==> config.mk <==
export PLATFORM = ihp-sg13g2
export DESIGN_NAME = mc_ctrl
export DESIGN_NICKNAME = d
export VERILOG_FILES = /design/src/rtl/mc_ctrl_pkg.sv /design/src/rtl/mc_ctrl_out.sv /design/src/rtl/mc_ctrl.sv
export SDC_FILE = /design/constraint.sdc
export NUM_CORES = 1
export LEC_CHECK = 0
export CAP_MARGIN = 20
export CORE_AREA = 18 18 145 110
export CTS_BUF_LIST = sg13g2_buf_4
export CTS_CLUSTER_DIAMETER = 200
export DETAILED_ROUTE_END_ITERATION = 8
export DIE_AREA = 0 0 163 128
export DONT_BUFFER_PORTS = 1
export GPL_ROUTABILITY_DRIVEN = 0
export PLACE_DENSITY = 0.49
export SYNTH_ARGS = -nofsm -noshare
export SYNTH_HDL_FRONTEND = slang
export SYNTH_SLANG_ARGS = --single-unit
==> constraint.sdc <==
create_clock -name clk -period 1.55 [get_ports clk]
set_input_delay 0.0775 -clock clk [delete_from_list [all_inputs] [get_ports clk]]
set_output_delay 0.0775 -clock clk [all_outputs]
set_load 0.02 [all_outputs]
==> src/rtl/mc_ctrl_pkg.sv <==
// Shared MIPS-subset definitions: opcode/funct fields, controller states and
// the datapath select codes also used by the IFU and ALU.
package mips_defs;

  localparam logic [5:0] OP_RTYPE = 6'b000000;
  localparam logic [5:0] OP_ORI   = 6'b001101;
  localparam logic [5:0] OP_LUI   = 6'b001111;
  localparam logic [5:0] OP_LW    = 6'b100011;
  localparam logic [5:0] OP_SW    = 6'b101011;
  localparam logic [5:0] OP_BEQ   = 6'b000100;
  localparam logic [5:0] OP_J     = 6'b000010;
  localparam logic [5:0] OP_JAL   = 6'b000011;

  localparam logic [5:0] FN_ADDU  = 6'b100001;
  localparam logic [5:0] FN_SUBU  = 6'b100011;
  localparam logic [5:0] FN_JR    = 6'b001000;

  typedef enum logic [3:0] {
    S_FETCH   = 4'd0,
    S_DECODE  = 4'd1,
    S_EXE_R   = 4'd2,
    S_EXE_I   = 4'd3,
    S_MEM_ADR = 4'd4,
    S_MEM_RD  = 4'd5,
    S_MEM_WR  = 4'd6,
    S_WB_R    = 4'd7,
    S_WB_I    = 4'd8,
    S_WB_MEM  = 4'd9,
    S_BRANCH  = 4'd10,
    S_JUMP    = 4'd11
  } state_e;

  localparam logic [1:0] NPC_PC4 = 2'b00;
  localparam logic [1:0] NPC_BR  = 2'b01;
  localparam logic [1:0] NPC_J   = 2'b10;
  localparam logic [1:0] NPC_JR  = 2'b11;

  localparam logic [1:0] RD_RT   = 2'b00;
  localparam logic [1:0] RD_RD   = 2'b01;
  localparam logic [1:0] RD_RA   = 2'b10;

  localparam logic [1:0] WD_ALU  = 2'b00;
  localparam logic [1:0] WD_MEM  = 2'b01;
  localparam logic [1:0] WD_PC4  = 2'b10;

  localparam logic [1:0] ALU_ADD = 2'b00;
  localparam logic [1:0] ALU_SUB = 2'b01;
  localparam logic [1:0] ALU_OR  = 2'b10;
  localparam logic [1:0] ALU_LUI = 2'b11;

  typedef struct packed {
    logic       ir_wr;
    logic       pc_wr;
    logic [1:0] npc_sel;
    logic       reg_wr;
    logic [1:0] reg_dst;
    logic [1:0] wd_sel;
    logic       alu_src;
    logic [1:0] alu_op;
    logic       ext_op;
    logic       mem_wr;
    logic       mem_rd;
  } ctrl_t;

  localparam ctrl_t CTRL_IDLE = '{
    ir_wr: 1'b0, pc_wr: 1'b0, npc_sel: 2'b00, reg_wr: 1'b0, reg_dst: 2'b00,
    wd_sel: 2'b00, alu_src: 1'b0, alu_op: 2'b00, ext_op: 1'b0,
    mem_wr: 1'b0, mem_rd: 1'b0
  };

endpackage

==> src/rtl/mc_ctrl_out.sv <==
// Control-word decoder: maps the current state (plus IR fields where a state
// serves several instructions) onto every datapath enable and select.
module mc_ctrl_out
  import mips_defs::*;
(
  input  state_e     state,
  input  logic [5:0] opcode,
  input  logic [5:0] funct,
  input  logic       zero,
  output ctrl_t      ctrl
);

  // Moore decode; only the BRANCH pc_wr looks at a live input.
  always_comb begin
    ctrl = CTRL_IDLE;
    case (state)
      S_FETCH: begin
        ctrl.ir_wr   = 1'b1;
        ctrl.pc_wr   = 1'b1;
        ctrl.npc_sel = NPC_PC4;
      end
      S_EXE_R: begin
        ctrl.alu_src = 1'b0;
        ctrl.alu_op  = (funct == FN_SUBU) ? ALU_SUB : ALU_ADD;
      end
      S_EXE_I: begin
        ctrl.alu_src = 1'b1;
        ctrl.alu_op  = (opcode == OP_LUI) ? ALU_LUI : ALU_OR;
        ctrl.ext_op  = 1'b0;
      end
      S_MEM_ADR: begin
        ctrl.alu_src = 1'b1;
        ctrl.alu_op  = ALU_ADD;
        ctrl.ext_op  = 1'b1;
      end
      S_MEM_RD: ctrl.mem_rd = 1'b1;
      S_MEM_WR: ctrl.mem_wr = 1'b1;
      S_WB_R: begin
        ctrl.reg_wr  = 1'b1;
        ctrl.reg_dst = RD_RD;
        ctrl.wd_sel  = WD_ALU;
      end
      S_WB_I: begin
        ctrl.reg_wr  = 1'b1;
        ctrl.reg_dst = RD_RT;
        ctrl.wd_sel  = WD_ALU;
      end
      S_WB_MEM: begin
        ctrl.reg_wr  = 1'b1;
        ctrl.reg_dst = RD_RT;
        ctrl.wd_sel  = WD_MEM;
      end
      S_BRANCH: begin
        ctrl.alu_op  = ALU_SUB;
        ctrl.alu_src = 1'b0;
        ctrl.ext_op  = 1'b1;
        ctrl.npc_sel = NPC_BR;
        ctrl.pc_wr   = zero;
      end
      S_JUMP: begin
        ctrl.pc_wr = 1'b1;
        case (opcode)
          OP_RTYPE: ctrl.npc_sel = NPC_JR;
          OP_JAL: begin
            ctrl.npc_sel = NPC_J;
            ctrl.reg_wr  = 1'b1;
            ctrl.reg_dst = RD_RA;
            ctrl.wd_sel  = WD_PC4;
          end
          default:  ctrl.npc_sel = NPC_J;
        endcase
      end
      default: ctrl = CTRL_IDLE;
    endcase
  end

endmodule

==> src/rtl/mc_ctrl.sv <==
// Multi-cycle MIPS-subset control FSM: state register, instruction dispatch,
// data-memory handshake, sticky illegal flag and retired-instruction counter.
module mc_ctrl
  import mips_defs::*;
#(
  parameter int CNT_W = 32
) (
  input  logic             clk,
  input  logic             reset,
  input  logic [5:0]       opcode,
  input  logic [5:0]       funct,
  input  logic             zero,
  input  logic             mem_ready,
  output logic             ir_wr,
  output logic             pc_wr,
  output logic [1:0]       npc_sel,
  output logic             reg_wr,
  output logic [1:0]       reg_dst,
  output logic [1:0]       wd_sel,
  output logic             alu_src,
  output logic [1:0]       alu_op,
  output logic             ext_op,
  output logic             mem_wr,
  output logic             mem_rd,
  output logic             illegal,
  output logic [CNT_W-1:0] instr_cnt
);

  state_e           state_r;
  state_e           next_state_s;
  logic             dec_illegal_s;
  logic             retire_s;
  logic             illegal_r;
  logic [CNT_W-1:0] cnt_r;
  ctrl_t            ctrl_s;

  // Next-state selection and instruction classification.
  always_comb begin
    next_state_s  = state_r;
    dec_illegal_s = 1'b0;
    case (state_r)
      S_FETCH:  next_state_s = S_DECODE;
      S_DECODE: begin
        case (opcode)
          OP_RTYPE: begin
            case (funct)
              FN_ADDU, FN_SUBU: next_state_s = S_EXE_R;
              FN_JR:            next_state_s = S_JUMP;
              default: begin
                next_state_s  = S_FETCH;
                dec_illegal_s = 1'b1;
              end
            endcase
          end
          OP_ORI, OP_LUI: next_state_s = S_EXE_I;
          OP_LW, OP_SW:   next_state_s = S_MEM_ADR;
          OP_BEQ:         next_state_s = S_BRANCH;
          OP_J, OP_JAL:   next_state_s = S_JUMP;
          default: begin
            next_state_s  = S_FETCH;
            dec_illegal_s = 1'b1;
          end
        endcase
      end
      S_EXE_R:   next_state_s = S_WB_R;
      S_EXE_I:   next_state_s = S_WB_I;
      S_MEM_ADR: next_state_s = (opcode == OP_SW) ? S_MEM_WR : S_MEM_RD;
      S_MEM_RD:  next_state_s = mem_ready ? S_WB_MEM : S_MEM_RD;
      S_MEM_WR:  next_state_s = mem_ready ? S_FETCH : S_MEM_WR;
      S_WB_R, S_WB_I, S_WB_MEM, S_BRANCH, S_JUMP: next_state_s = S_FETCH;
      default:   next_state_s = S_FETCH;
    endcase
  end

  // The only non-retiring way back to FETCH (besides reset) is the illegal path.
  assign retire_s = (next_state_s == S_FETCH) && (state_r != S_FETCH) && !dec_illegal_s;

  // State, sticky illegal flag and wrap-around retire counter.
  always_ff @(posedge clk) begin
    if (reset) begin
      state_r   <= S_FETCH;
      illegal_r <= 1'b0;
      cnt_r     <= {CNT_W{1'b0}};
    end else begin
      state_r <= next_state_s;
      if (dec_illegal_s) begin
        illegal_r <= 1'b1;
      end
      if (retire_s) begin
        cnt_r <= cnt_r + {{(CNT_W-1){1'b0}}, 1'b1};
      end
    end
  end

  mc_ctrl_out u_out (
    .state  (state_r),
    .opcode (opcode),
    .funct  (funct),
    .zero   (zero),
    .ctrl   (ctrl_s)
  );

  assign ir_wr     = ctrl_s.ir_wr;
  assign pc_wr     = ctrl_s.pc_wr;
  assign npc_sel   = ctrl_s.npc_sel;
  assign reg_wr    = ctrl_s.reg_wr;
  assign reg_dst   = ctrl_s.reg_dst;
  assign wd_sel    = ctrl_s.wd_sel;
  assign alu_src   = ctrl_s.alu_src;
  assign alu_op    = ctrl_s.alu_op;
  assign ext_op    = ctrl_s.ext_op;
  assign mem_wr    = ctrl_s.mem_wr;
  assign mem_rd    = ctrl_s.mem_rd;
  assign illegal   = illegal_r;
  assign instr_cnt = cnt_r;

endmodule

==> ihp-sg13g2_excerpts/config.mk <==
# Some lines of ihp-sg13g2/config.mk
# The design's config.mk overrides what is set with ?=.
export DONT_USE_CELLS += \
sg13g2_lgcp_1 \
sg13g2_sighold \
sg13g2_slgcp_1 \
sg13g2_dfrbp_2
export CORE_MARGIN ?= 17.5
export PLACE_DENSITY ?= 0.65
export MIN_ROUTING_LAYER    ?= Metal2
export MAX_ROUTING_LAYER    ?= Metal5
==> ihp-sg13g2_excerpts/tech.lef <==
# Some lines of ihp-sg13g2/lef/sg13g2_tech.lef
LAYER Metal2
  TYPE ROUTING ;
  DIRECTION VERTICAL ;
  PITCH 0.48 ;
  WIDTH 0.20 ;
END Metal2
LAYER Metal3
  TYPE ROUTING ;
  DIRECTION HORIZONTAL ;
  PITCH 0.42 ;
  WIDTH 0.20 ;
END Metal3
LAYER Metal4
  TYPE ROUTING ;
  DIRECTION VERTICAL ;
  PITCH 0.48 ;
  WIDTH 0.20 ;
END Metal4
LAYER Metal5
  TYPE ROUTING ;
  DIRECTION HORIZONTAL ;
  PITCH 0.42 ;
  WIDTH 0.20 ;
END Metal5
# Some lines of ihp-sg13g2/lef/sg13g2_stdcell.lef
SITE CoreSite
  CLASS CORE ;
  SIZE 0.48 BY 3.78 ;
END CoreSite
==> ihp-sg13g2_excerpts/setRC.tcl <==
# Some lines of ihp-sg13g2/setRC.tcl
# kohm/um and pF/um, for estimates until the routed wires are extracted.
set_layer_rc -layer Metal2 -resistance 2.53519E-03 -capacitance 1.69121E-04
set_layer_rc -layer Metal3 -resistance 1.54329E-03 -capacitance 1.82832E-04
set_layer_rc -layer Metal4 -resistance 6.31424E-04 -capacitance 1.66454E-04
set_layer_rc -layer Metal5 -resistance 6.84051E-04 -capacitance 8.57431E-05
set_wire_rc -signal -resistance 2.07259E-03 -capacitance 1.73072E-04
set_wire_rc -clock -resistance 2.48603E-03 -capacitance 1.44812E-04
==> ihp-sg13g2_excerpts/cells.lib <==
/* Parts of the Liberty data used for synthesis and timing (excerpt, values as in the source).
   Cells: for some kinds of gate, the type with the most total area after synthesis (run 1). Some
   cells of the worst setup path after layout (run 1) are included. Some of that path's arcs have
   their delay table, in full. The other tables are samples, cut to their first index points. Other
   cells, attributes and tables are omitted. */
/* ihp-sg13g2/lib/sg13g2_stdcell_typ_1p20V_25C.lib */
library (sg13g2_stdcell_typ_1p20V_25C) {
  delay_model : table_lookup;
  capacitive_load_unit (1,pf);
  leakage_power_unit : "1pW";
  time_unit : "1ns";
  voltage_unit : "1V";
  nom_temperature : 25;
  nom_voltage : 1.2;
  operating_conditions (sg13g2_stdcell_typ_1p20V_25C) {
    process : 1;
    temperature : 25;
    voltage : 1.2;
  }
  lu_table_template (TIMING_DELAY_7x7ds1) {
    variable_1 : input_net_transition;
    variable_2 : total_output_net_capacitance;
  }
  power_lut_template (passive_POWER_7x1ds1) {
    variable_1 : input_transition_time;
  }
  cell (sg13g2_buf_1) {
    area : 7.2576;
    pin (X) {
      direction : "output";
      function : "A";
      timing () {
        related_pin : "A";
        timing_sense : positive_unate;
        timing_type : combinational;
        cell_fall (TIMING_DELAY_7x7ds1) {
          index_1 ("0.0186, 0.0966, 0.174, 0.3294, 0.6408, 1.263, 2.5074");
          index_2 ("0.001, 0.0234, 0.039, 0.0648, 0.108, 0.18, 0.3");
          values ( \
            "0.0526983, 0.107891, 0.142774, 0.200168, 0.296146, 0.455843, 0.722237", \
            "0.0854813, 0.142136, 0.177085, 0.234525, 0.330515, 0.491617, 0.756459", \
            "0.105421, 0.163464, 0.198522, 0.256115, 0.352066, 0.511884, 0.778005", \
            "0.132725, 0.194589, 0.229552, 0.287209, 0.383192, 0.54323, 0.809102", \
            "0.16867, 0.237272, 0.27227, 0.32979, 0.425438, 0.585066, 0.851331", \
            "0.212305, 0.292907, 0.329177, 0.387075, 0.482603, 0.641712, 0.908017", \
            "0.262584, 0.362418, 0.402889, 0.463657, 0.559591, 0.719389, 0.985341" \
          );
        }
      }
    }
    pin (A) {
      direction : "input";
      capacitance : 0.00226339;
      rise_capacitance : 0.00229273;
      fall_capacitance : 0.00223405;
    }
  }
  cell (sg13g2_dfrbpq_1) {
    area : 48.9888;
    cell_leakage_power : 510.516;
    pin (Q) {
      direction : "output";
      function : "IQ";
    }
    pin (CLK) {
      direction : "input";
      capacitance : 0.00276968;
      rise_capacitance : 0.00296935;
      fall_capacitance : 0.00253673;
      internal_power () {
        rise_power (passive_POWER_7x1ds1) {
          index_1 ("0.0186, 0.0966, 0.174");
          values ( \
            "0.0110468, 0.0106605, 0.0106869" \
          );
        }
      }
    }
    pin (D) {
      direction : "input";
      capacitance : 0.00141962;
      rise_capacitance : 0.00140953;
      fall_capacitance : 0.00142972;
    }
    pin (RESET_B) {
      direction : "input";
      capacitance : 0.00508666;
      rise_capacitance : 0.00509659;
      fall_capacitance : 0.00507838;
    }
    ff (IQ,IQN) {
      clear : "RESET_B'";
      clocked_on : "CLK";
      next_state : "D";
    }
  }
  cell (sg13g2_nand3b_1) {
    area : 12.7008;
    pin (Y) {
      direction : "output";
      function : "!(!A_N*B*C)";
      timing () {
        related_pin : "A_N";
        timing_sense : positive_unate;
        timing_type : combinational;
        cell_fall (TIMING_DELAY_7x7ds1) {
          index_1 ("0.0186, 0.0966, 0.174, 0.3294, 0.6408, 1.263, 2.5074");
          index_2 ("0.001, 0.0234, 0.039, 0.0648, 0.108, 0.18, 0.3");
          values ( \
            "0.0761481, 0.214057, 0.307378, 0.461502, 0.71923, 1.14883, 1.86472", \
            "0.107709, 0.245637, 0.339225, 0.493611, 0.751407, 1.18122, 1.89755", \
            "0.127132, 0.265134, 0.35891, 0.513288, 0.772956, 1.2013, 1.91731", \
            "0.155041, 0.292877, 0.386609, 0.541097, 0.799201, 1.22905, 1.94541", \
            "0.192686, 0.330485, 0.424028, 0.578499, 0.836764, 1.26663, 1.98261", \
            "0.239366, 0.381156, 0.473999, 0.627672, 0.88559, 1.31557, 2.03175", \
            "0.293573, 0.447047, 0.540555, 0.693723, 0.950757, 1.38022, 2.09688" \
          );
        }
      }
    }
    pin (A_N) {
      direction : "input";
      capacitance : 0.00222256;
      rise_capacitance : 0.00225252;
      fall_capacitance : 0.00219259;
    }
    pin (B) {
      direction : "input";
      capacitance : 0.00297309;
      rise_capacitance : 0.00307879;
      fall_capacitance : 0.00286738;
    }
    pin (C) {
      direction : "input";
      capacitance : 0.00298984;
      rise_capacitance : 0.00311115;
      fall_capacitance : 0.00286853;
    }
  }
  cell (sg13g2_nor2_1) {
    area : 7.2576;
    cell_leakage_power : 82.9235;
    pin (Y) {
      direction : "output";
      function : "!(A+B)";
    }
    pin (A) {
      direction : "input";
      capacitance : 0.00304068;
      rise_capacitance : 0.00301218;
      fall_capacitance : 0.00306918;
    }
    pin (B) {
      direction : "input";
      capacitance : 0.00291906;
      rise_capacitance : 0.00299277;
      fall_capacitance : 0.00284534;
    }
  }
  cell (sg13g2_o21ai_1) {
    area : 9.072;
    cell_leakage_power : 126.64;
    pin (Y) {
      direction : "output";
      function : "!((A1+A2)*B1)";
    }
    pin (A1) {
      direction : "input";
      capacitance : 0.00337155;
      rise_capacitance : 0.00346418;
      fall_capacitance : 0.00327892;
    }
    pin (A2) {
      direction : "input";
      capacitance : 0.0033406;
      rise_capacitance : 0.00352754;
      fall_capacitance : 0.00315366;
    }
    pin (B1) {
      direction : "input";
      capacitance : 0.00320963;
      rise_capacitance : 0.00329962;
      fall_capacitance : 0.00311964;
    }
  }
}
Cells and area after synthesis (run 1), for the excerpt's cell types
{ "synth_cells_by_type": {"columns": ["lib_cell", "n", "total_area_um2"], "rows": [
  ["dfrbpq_1", 37, 1812.6],
  ["nor2_1", 35, 254.0],
  ["o21ai_1", 19, 172.4],
  ["buf_1", 11, 79.8],
  ["nand3b_1", 3, 38.1],
  ["other types (28)", 170, 1837.8],
  ["all cells", 275, 4194.7]
]} }

Cell delays on the worst setup path of the routed design (run 1)
With extracted wires. A load is pins plus wire; the timer also models wire resistance, so a delay can differ from the table's value at that load.
{ "layout_launch": {"kind": "reg-to-reg", "launch_clk_at_ns": 0.2304} }
{ "layout_arcs": {"columns": ["lib_cell", "pins", "edge_in_out", "wire_delay_in_ns", "input_transition_ns", "load_pF", "arc_delay_ns"], "rows": [
  ["dfrbpq_1", "CLK->Q", "rise->rise", 0.0000, 0.0392, 0.0071, 0.1840],
  ["and4_2", "D->X", "rise->rise", 0.0001, 0.0392, 0.0130, 0.2015],
  ["nand4_1", "C->Y", "rise->fall", 0.0002, 0.0595, 0.0106, 0.1699],
  ["nand3b_1", "A_N->Y", "fall->fall", 0.0001, 0.1559, 0.0234, 0.2604],
  ["buf_1", "A->X", "fall->fall", 0.0003, 0.2124, 0.0348, 0.1962],
  ["or3_1", "B->X", "fall->fall", 0.0008, 0.1146, 0.0048, 0.1739],
  ["a21oi_1", "A2->Y", "fall->rise", 0.0000, 0.0392, 0.0024, 0.0710]
]} }
{ "layout_capture": {"arrival_time_ns": 1.4890, "t_required_ns": 1.6580, "setup_slack_ns": 0.1690} }

==> results.json, run 1 <==
{
  "status": "completed",
  "path_clk_slew_ns": 0.04,
  "period_share_pct": 89.1,
  "crit_chain": "and4_2 > nand4_1 > nand3b_1 > buf_1 > or3_1 > a21oi_1",
  "first_iter_violations": 72,
  "hpwlAfterDp_microns": 6840,
  "synth_cell_type_count": 33,
  "synth.yosys.warnings": 1,
  "io_pins": 64,
  "vdd_drop_max_uv": 3980,
  "synth_area_leaders": "dfrbpq_1 (43%), nor2_1 (6.1%), o21ai_1 (4.1%)",
  "path_class": "reg2reg",
  "critical_path.reg2reg.startpoint": "instr_cnt[16]",
  "synth_seq_cells": 37,
  "place_ws_ns": 0.201,
  "worstPathRequired_ns": 1.66,
  "finalSetupTns_ns": 0,
  "placed_area_sq_um": 4570,
  "yosysTopAreaCell": "dfrbpq_1",
  "grt_use_total_pct": 5.93,
  "clock_path_buffers": 2,
  "synth.avg_cell_area_sq_um": 15.3,
  "synth_top_flop_cell": "dfrbpq_1",
  "cap_violations": 0,
  "core.rowCount": 24,
  "critPathMaxStageDelay_ns": 0.26,
  "p_leak_nw": 423,
  "startpoint_type": "flop",
  "grt_pass1_vias": 2127,
  "cts_made_buffers": 9,
  "routed_wl_microns": 9120,
  "startpoint": "instr_cnt[16]",
  "fanout_violations": 0,
  "cts_tree": "done",
  "num_tap_cells": 0,
  "ant_nets": 0,
  "setup_ws_ns": 0.169,
  "grt_max_degree": 32,
  "synth_most_common_cell": "dfrbpq_1",
  "die_w_microns": 163,
  "fp.dieArea_sq_um": 20900,
  "power.density_nw_per_um2": 382,
  "core_area_sq_um": 11500,
  "crit_path_end_kind": "flop",
  "max-slew-margin-rel_pct": 82.9,
  "cp_max_fo": 8,
  "syn-cell-area_sq_um": 4190,
  "dieHeight_microns": 128,
  "grt_pass1_wl_microns": 13800,
  "setup_violations": 0,
  "post_cts_resized": 0,
  "io_buffers": 0,
  "worstHoldStart": "opcode[4]",
  "fmax_ghz": 0.724,
  "cts_root_buf": "buf_4",
  "fill_cells": 757,
  "cp.arrival_ns": 1.49,
  "drv_slew": 0,
  "vias": 2103,
  "hold_path_class": "in2reg",
  "design_area_sq_um": 4840,
  "start_util_pct": 36.5,
  "synth_top_area_share_pct": 43.2,
  "area_delta_synth_final_pct": 15.3,
  "synth_commonest_cells": "dfrbpq_1 (37), nor2_1 (35), o21ai_1 (19), a21oi_1 (18), nand2_1 (16)",
  "firstDrtPassIters": 4,
  "drc": 0,
  "utilization_pct": 42.1,
  "yosysSeqAreaShare_pct": 43.2,
  "worstMarginPinSlew_ns": 0.429,
  "vias_per_cell": 5.92,
  "crit_slowest_cell": "nand3b_1",
  "cts.sinks": 37,
  "grt_overflow": 0,
  "netlist_instances": 275,
  "antenna_found_initial": 0,
  "ff_latch_area_sq_um": 1810,
  "multi_input_area_sq_um": 2190,
  "layout.nets": 370,
  "rsz0062_at_grt": "no",
  "post_drt_wl_per_cell_microns": 25.7,
  "hold_viol": 0,
  "htree_levels": 3,
  "clock_skew_ns": 0.00425,
  "layout-drive-gt1-share_pct": 3.38,
  "diodes": 0,
  "clkLatencyLatePin_ns": 0.23,
  "min_period_ns": 1.38
}
==> cells in the final DEF, fill, tap and decap left out, drive strengths merged, types with 4 or more instances in the layout <==
master,n
or2,4
and4,5
and3,7
dfrbpq,37
nand2,16
inv,8
nor4,9
a22oi,4
a21oi,18
nor3,7
dlygate4sd3,5
a21o,7
nand2b,8
or3,9
o21ai,19
nand3,15
nand4,13
nor2,35
xnor2,9
xor2,10
buf,52
nor2b,10
tiehi,37
==> sequential cells by signal, summed over array words and instances (netlist names) <==
name,cells
instr_cnt,32
state_r,4
illegal,1
==> worst paths after layout <==
check / to / slack [ns] / cells past startpoint
worst max register to register: instr_cnt[23] / 0.17 / 6
worst min-delay path: state_r[3] / 0.01 / 3
worst max-delay path: instr_cnt[23] / 0.17 / 6
worst min register to register: illegal / 0.38 / 2
==> metrics by stage <==
step                hold WS (ns)  instances  power, mW
floorplan                  0.227        311       1.39
global placement           0.160        333       1.40
detailed placement         0.163        333       1.40
CTS                     0.000468        347       1.85
global route             0.00110        355       1.91
finish                    0.0142        355       1.85
==> where the power goes <==
| part | total [mW] | switching (mW) | internal [mW] |
|---|---|---|---|
| logic | 0.0980 | 0.0657 | 0.0322 |
| registers | 1.30 | 0.00566 | 1.30 |
| clock network | 0.444 | 0.226 | 0.218 |
| total | 1.85 | 0.297 | 1.55 |
==> metal layers <==
metal | vias up | wire [microns] | track usage (%)
Metal1 | 1126 | - | -
Metal2 | 959 | 4760 | 13.2
Metal3 | 18 | 4290 | 10.7
Metal4 | 0 | 73 | 0
Metal5 | - | 0 | 0
==> cell families after synthesis <==
logic type | after synthesis | share of synthesized area (%)
compound gates | 49 | 11.5
buf+inv | 21 | 4.46
simple gates | 145 | 32.7
xor+xnor | 19 | 6.57
mux | 3 | 1.30
other cells | 1 | 0.173
flops | 37 | 43.2
==> critical path: cells and delay by family, from the launching register on <==
kind | cells | cell delay, ns
and+or+nand+nor | 4 | 0.80
buffers and inverters | 1 | 0.20
DFF | 1 | 0.18
AOI/OAI and AO/OA | 1 | 0.07
==> repair_timing <==
action,4_1_cts,5_1_grt
endpoints found under the hold margin,31,3
setup buffers,0,0
hold buffers,2,3
==> final cells by class <==
class / count / share of cell area, %
Inverter: 5 / 0.563
Clock inverter: 3 / 0.338
Timing Repair Buffer: 48 / 8.14
Sequential cell: 37 / 37.5
Tie cell: 37 / 5.55
Clock buffer: 9 / 2.70
Multi-Input combinational cell: 216 / 45.2
No activity file was read; power rests on OpenSTA's default activity.
==> run 2: changes to the inputs <==
--- a/config.mk
+++ b/config.mk
@@ -6,11 +6,11 @@
 export NUM_CORES = 1
 export LEC_CHECK = 0
 export CAP_MARGIN = 20
-export CORE_AREA = 18 18 145 110
+export CORE_AREA = 24 24 151 116
 export CTS_BUF_LIST = sg13g2_buf_4
 export CTS_CLUSTER_DIAMETER = 200
 export DETAILED_ROUTE_END_ITERATION = 8
-export DIE_AREA = 0 0 163 128
+export DIE_AREA = 0 0 175 140
 export DONT_BUFFER_PORTS = 1
 export GPL_ROUTABILITY_DRIVEN = 0
 export PLACE_DENSITY = 0.49
==> results.json, run 2 (synthesis gave the netlist of run 1 again) <==
{
  "worstHoldEndpoint": "state_r[3]",
  "post_cts_resized": 0,
  "routed_wl_microns": 9630,
  "io_buffers": 0,
  "rsz0062_at_grt": "no",
  "clock_skew_ns": 0.00442,
  "grt_pass1_vias": 2169,
  "hpwlAfterDp_microns": 7320,
  "seqPwrFrac_pct": 70.7,
  "drc": 0,
  "worstMarginPinSlew_ns": 0.423,
  "period_share_pct": 94.6,
  "area_delta_synth_final_pct": 15.9,
  "fp.dieArea_sq_um": 24500,
  "io_pins": 64,
  "firstDrtPassIters": 4,
  "first_iter_violations": 85,
  "setup_ws_ns": 0.0834,
  "cp.arrival_ns": 1.57,
  "worst-r2r-setup-slack_ns": 0.08,
  "htree_levels": 3,
  "vias_per_cell": 5.91,
  "clkPwrFrac_pct": 23.9,
  "wl_metal4_microns": 159,
  "vdd_drop_max_uv": 6350,
  "layout_commonest_cell": "buf_1",
  "worstHoldStart": "opcode[1]",
  "num_tap_cells": 0,
  "reg2reg_depth": 7,
  "sw_frac_of_total_pct": 16.0,
  "hold_depth": 2,
  "diodes": 0,
  "gr-usage-metal3_pct": 10.0,
  "start_util_pct": 38.1,
  "crit_path_end_kind": "flop",
  "p_leak_nw": 396,
  "cts.sinks": 37,
  "power.total_mw": 1.85,
  "clock_path_buffers": 2,
  "status": "completed",
  "grt_overflow": 0,
  "grt_pass1_wl_microns": 14200,
  "p_switching_mw": 0.295,
  "cts_setup_buffers": 0,
  "min_period_ns": 1.47,
  "busiest_layer": "Metal2",
  "finalSetupTns_ns": 0,
  "dieHeight_microns": 140,
  "ant_nets": 0,
  "most-common-layout-cells": "buf_1 (42), dfrbpq_1 (37), tiehi (37), nor2_1 (35), o21ai_1 (19)",
  "layout-drive-gt1-share_pct": 3.37,
  "hold_path_class": "in2reg",
  "largest_register_ffs": 32,
  "core.rowCount": 23,
  "p_int_mw": 1.55,
  "antenna_found_initial": 0,
  "r2r_end": "state_r[3]",
  "cap_violations": 0,
  "stdcell_count": 356,
  "metal2_usage_pct": 10.9,
  "fill_cells": 701,
  "cts_made_buffers": 9,
  "vias": 2105,
  "drv_slew": 0,
  "grt_util_metal4_pct": 0,
  "place_ws_ns": 0.207,
  "hold_viol": 0,
  "clkLatencyLatePin_ns": 0.23,
  "route.metal3.wl_microns": 4930,
  "cp_max_fo": 8,
  "worstPathRequired_ns": 1.65,
  "dpl.cell_count": 332,
  "cts_tree": "done",
  "fanout_violations": 0,
  "grt_max_degree": 32,
  "comb_power_share_pct": 5.5,
  "startpoint_type": "flop",
  "power.density_nw_per_um2": 380,
  "die_w_microns": 175,
  "path_clk_slew_ns": 0.04,
  "critical_path.reg2reg.startpoint": "state_r[1]",
  "path_class": "reg2reg",
  "layout.nets": 371,
  "grt_use_total_pct": 5.23,
  "metal2_length_microns": 4540,
  "setup_violations": 0,
  "cts_root_buf": "buf_4",
  "max-slew-margin-rel_pct": 83.1,
  "fmax_ghz": 0.682,
  "post_drt_wl_per_cell_microns": 27.0,
  "core_area_sq_um": 11000
}
[run 2: worst max-delay path by stage]
| stage | startpoint | to | slack (ns) | depth (start not counted) |
|---|---|---|---|---|
| finish | state_r[1] | state_r[3] | 0.08 | 7 |
| CTS | instr_cnt[15] | instr_cnt[29] | 0.17 | 7 |
| global placement | instr_cnt[16] | instr_cnt[29] | 0.24 | 7 |
| detailed placement | instr_cnt[16] | instr_cnt[29] | 0.21 | 7 |
| global route | state_r[1] | state_r[3] | 0.001 | 7 |
| floorplan | instr_cnt[11] | instr_cnt[30] | 0.24 | 7 |
[run 2: through the flow]
step           area (sq um)  utilization [%]  hold slack [ns]
4_1_cts                4780             43.4         0.000369
2_1_floorplan          4460                -            0.227
5_1_grt                4860             44.1           0.0390
6_report               4860             44.1           0.0437
3_3_place_gp           4570             41.4            0.161
3_5_place_dp           4570             41.4            0.161
[run 2: final cells by class]
cell class,count,area (sq um),area share (%)
timing repair buffer,49,419,8.62
sequential,37,1810,37.3
inverter,5,27.2,0.560
multi-input combinational,216,2190,45.0
clock inverter,3,16.3,0.336
clock buffer,9,131,2.69
tie,37,269,5.52
[run 2: layer usage]
layer	vias to the layer above	part of all wire (%)
Metal4	0	1.7
Metal3	33	51
Metal5	-	0
Metal2	943	47
Metal1	1129	-
[run 2: repair_timing]
action,CTS,global route
setup endpoints to repair,0,0
hold endpoints to repair,31,4
hold buffers,4,3
[run 2: power groups by stage]
stage	Sequential, mW	Combinational, mW	Clock [mW]
finish	1.30	0.101	0.441
global route	1.30	0.113	0.503
CTS	1.30	0.0917	0.459
detailed placement	1.32	0.0761	0
global placement	1.32	0.0768	0
floorplan	1.32	0.0671	0
[run 2: critical path, stage by stage (launching register included)]
cell and delay, ns:
dfrbpq_1 0.20, buf_1 0.14, nand2b_1 0.15, or4_1 0.21, nor3_1 0.09, dlygate4sd3_1 0.41, nand2_1 0.06, o21ai_1 0.08
==> run 3: changes to the inputs <==
--- a/config.mk
+++ b/config.mk
@@ -14,6 +14,7 @@
 export DONT_BUFFER_PORTS = 1
 export GPL_ROUTABILITY_DRIVEN = 0
 export PLACE_DENSITY = 0.49
+export SETUP_SLACK_MARGIN = 0.2
 export SYNTH_ARGS = -nofsm -noshare
 export SYNTH_HDL_FRONTEND = slang
 export SYNTH_SLANG_ARGS = --single-unit
==> results.json, run 3 (synthesis gave the netlist of run 1 again) <==
{
  "layout.nets": 366,
  "cts_tree": "done",
  "setup_violations": 0,
  "antenna_found_initial": 0,
  "fp.dieArea_sq_um": 24500,
  "drc": 0,
  "largest_register_ffs": 32,
  "finalSetupTns_ns": 0,
  "hold_path_class": "in2reg",
  "worstMarginPinSlew_ns": 0.422,
  "io_pins": 64,
  "stdcell_count": 351,
  "grt_overflow": 0,
  "cts_root_buf": "buf_4",
  "cts.sinks": 37,
  "ff_latch_area_sq_um": 1810,
  "fanout_violations": 0,
  "worstHoldStart": "reset",
  "first_iter_violations": 90,
  "htree_levels": 3,
  "cp_max_fo": 8,
  "cap_violations": 0,
  "worstPathRequired_ns": 1.66,
  "metal2_length_microns": 4430,
  "die_w_microns": 175,
  "routed_wl_microns": 9220,
  "path_clk_slew_ns": 0.04,
  "most-common-layout-cells": "tiehi (37), dfrbpq_1 (36), nor2_1 (34), buf_1 (31), o21ai_1 (19)",
  "wl_metal4_microns": 97,
  "ant_nets": 0,
  "utilization_pct": 43.8,
  "firstDrtPassIters": 4,
  "vias": 2065,
  "grt_use_total_pct": 5.11,
  "start_util_pct": 38.1,
  "startpoint_type": "flop",
  "power.density_nw_per_um2": 379,
  "grt_pass1_vias": 2162,
  "period_share_pct": 82.3,
  "crit_chain": "or2_1 > a21o_2 > buf_2 > xnor2_1 > nor2_1 > dlygate4sd3_1",
  "io_buffers": 0,
  "fin_hold_ws_ns": -0.0910,
  "core.rowCount": 23,
  "rsz0062_at_grt": "yes",
  "clock_path_buffers": 2,
  "hpwlAfterDp_microns": 7320,
  "clkLatencyLatePin_ns": 0.23,
  "vias_per_cell": 5.88,
  "dpl.cell_count": 332,
  "critical_path.reg2reg.startpoint": "state_r[0]",
  "hold_viol": 29,
  "drv_slew": 0,
  "diodes": 0,
  "violations": "negative hold slack",
  "dieHeight_microns": 140,
  "layout-drive-gt1-share_pct": 6.84,
  "route.metal3.wl_microns": 4680,
  "layout_commonest_cell": "tiehi",
  "design_area_sq_um": 4820,
  "p_leak_nw": 397,
  "max-slew-margin-rel_pct": 83.2,
  "crit_slowest_cell": "dlygate4sd3_1",
  "grt_pass1_wl_microns": 13900,
  "setup_ws_ns": 0.274,
  "num_tap_cells": 0,
  "core_area_sq_um": 11000,
  "clock_skew_ns": 0.00417,
  "grt_max_degree": 39,
  "place_ws_ns": 0.207,
  "cp.arrival_ns": 1.39,
  "crit_path_end_kind": "flop",
  "status": "finished, violations left",
  "startpoint": "state_r[0]",
  "min_period_ns": 1.28,
  "critPathMaxStageDelay_ns": 0.37,
  "cts_made_buffers": 9,
  "area_delta_synth_final_pct": 14.9,
  "vdd_drop_max_uv": 3720,
  "path_class": "reg2reg",
  "multi_input_area_sq_um": 2190,
  "fmax_ghz": 0.784,
  "post_drt_wl_per_cell_microns": 26.3,
  "placed_area_sq_um": 4570,
  "fill_cells": 707
}
run 3: changes by cell type in the layout (fill, tap and decap cells not counted), sizes merged:
cell | before | now
dlygate4sd3 | 7 | 4
buf | 51 | 49
run 3: path summary, 6_finish.rpt:
check             depth (start not counted)  slack, ns            to
setup / recovery                          6       0.27  instr_cnt[0]
setup reg to reg                          6       0.27  instr_cnt[0]
hold / removal                            1      -0.09  instr_cnt[7]
hold reg to reg                           2       0.38       illegal
run 3: layout make-up:
class,count,share of cell area (%)
Multi-Input combinational cell,216,45.5
Sequential cell,37,37.6
Timing Repair Buffer,44,7.72
Tie cell,37,5.57
Clock buffer,9,2.71
Inverter,5,0.565
Clock inverter,3,0.339
run 3: per-layer routing:
metal	part of all wire, %	GRT usage, %
Metal5	0	0
Metal4	1.1	0
Metal3	51	9.88
Metal2	48	10.6
run 3: timing repair:
item,4_1_cts,5_1_grt
resized for setup,1,11
hold endpoints to repair,31,31
hold buffers,2,2
cloned,0,0
endpoints found under the setup margin,2,14
setup buffers,1,2
pin swaps,0,4
run 3: power breakdown:
part | total, mW | switching, mW | internal, mW
sequential | 1.30 | 0.00570 | 1.30
combinational | 0.0835 | 0.0554 | 0.0281
clock | 0.438 | 0.220 | 0.218
run 3: stage by stage:
stage                     hold WS, ns  total power [mW]
after global routing          -0.0821              1.90
final                         -0.0910              1.83
after floorplan                 0.227              1.39
after global placement          0.161              1.40
after detailed placement        0.161              1.40
after CTS                     -0.0870              1.84
run 3: critical path: cells and delay by family, from the launching register on:
kind            cells  cell delay (ns)
buf+inv             2             0.50
compound gates      1             0.20
flops               1             0.19
simple gates        2             0.18
xor+xnor            1             0.10
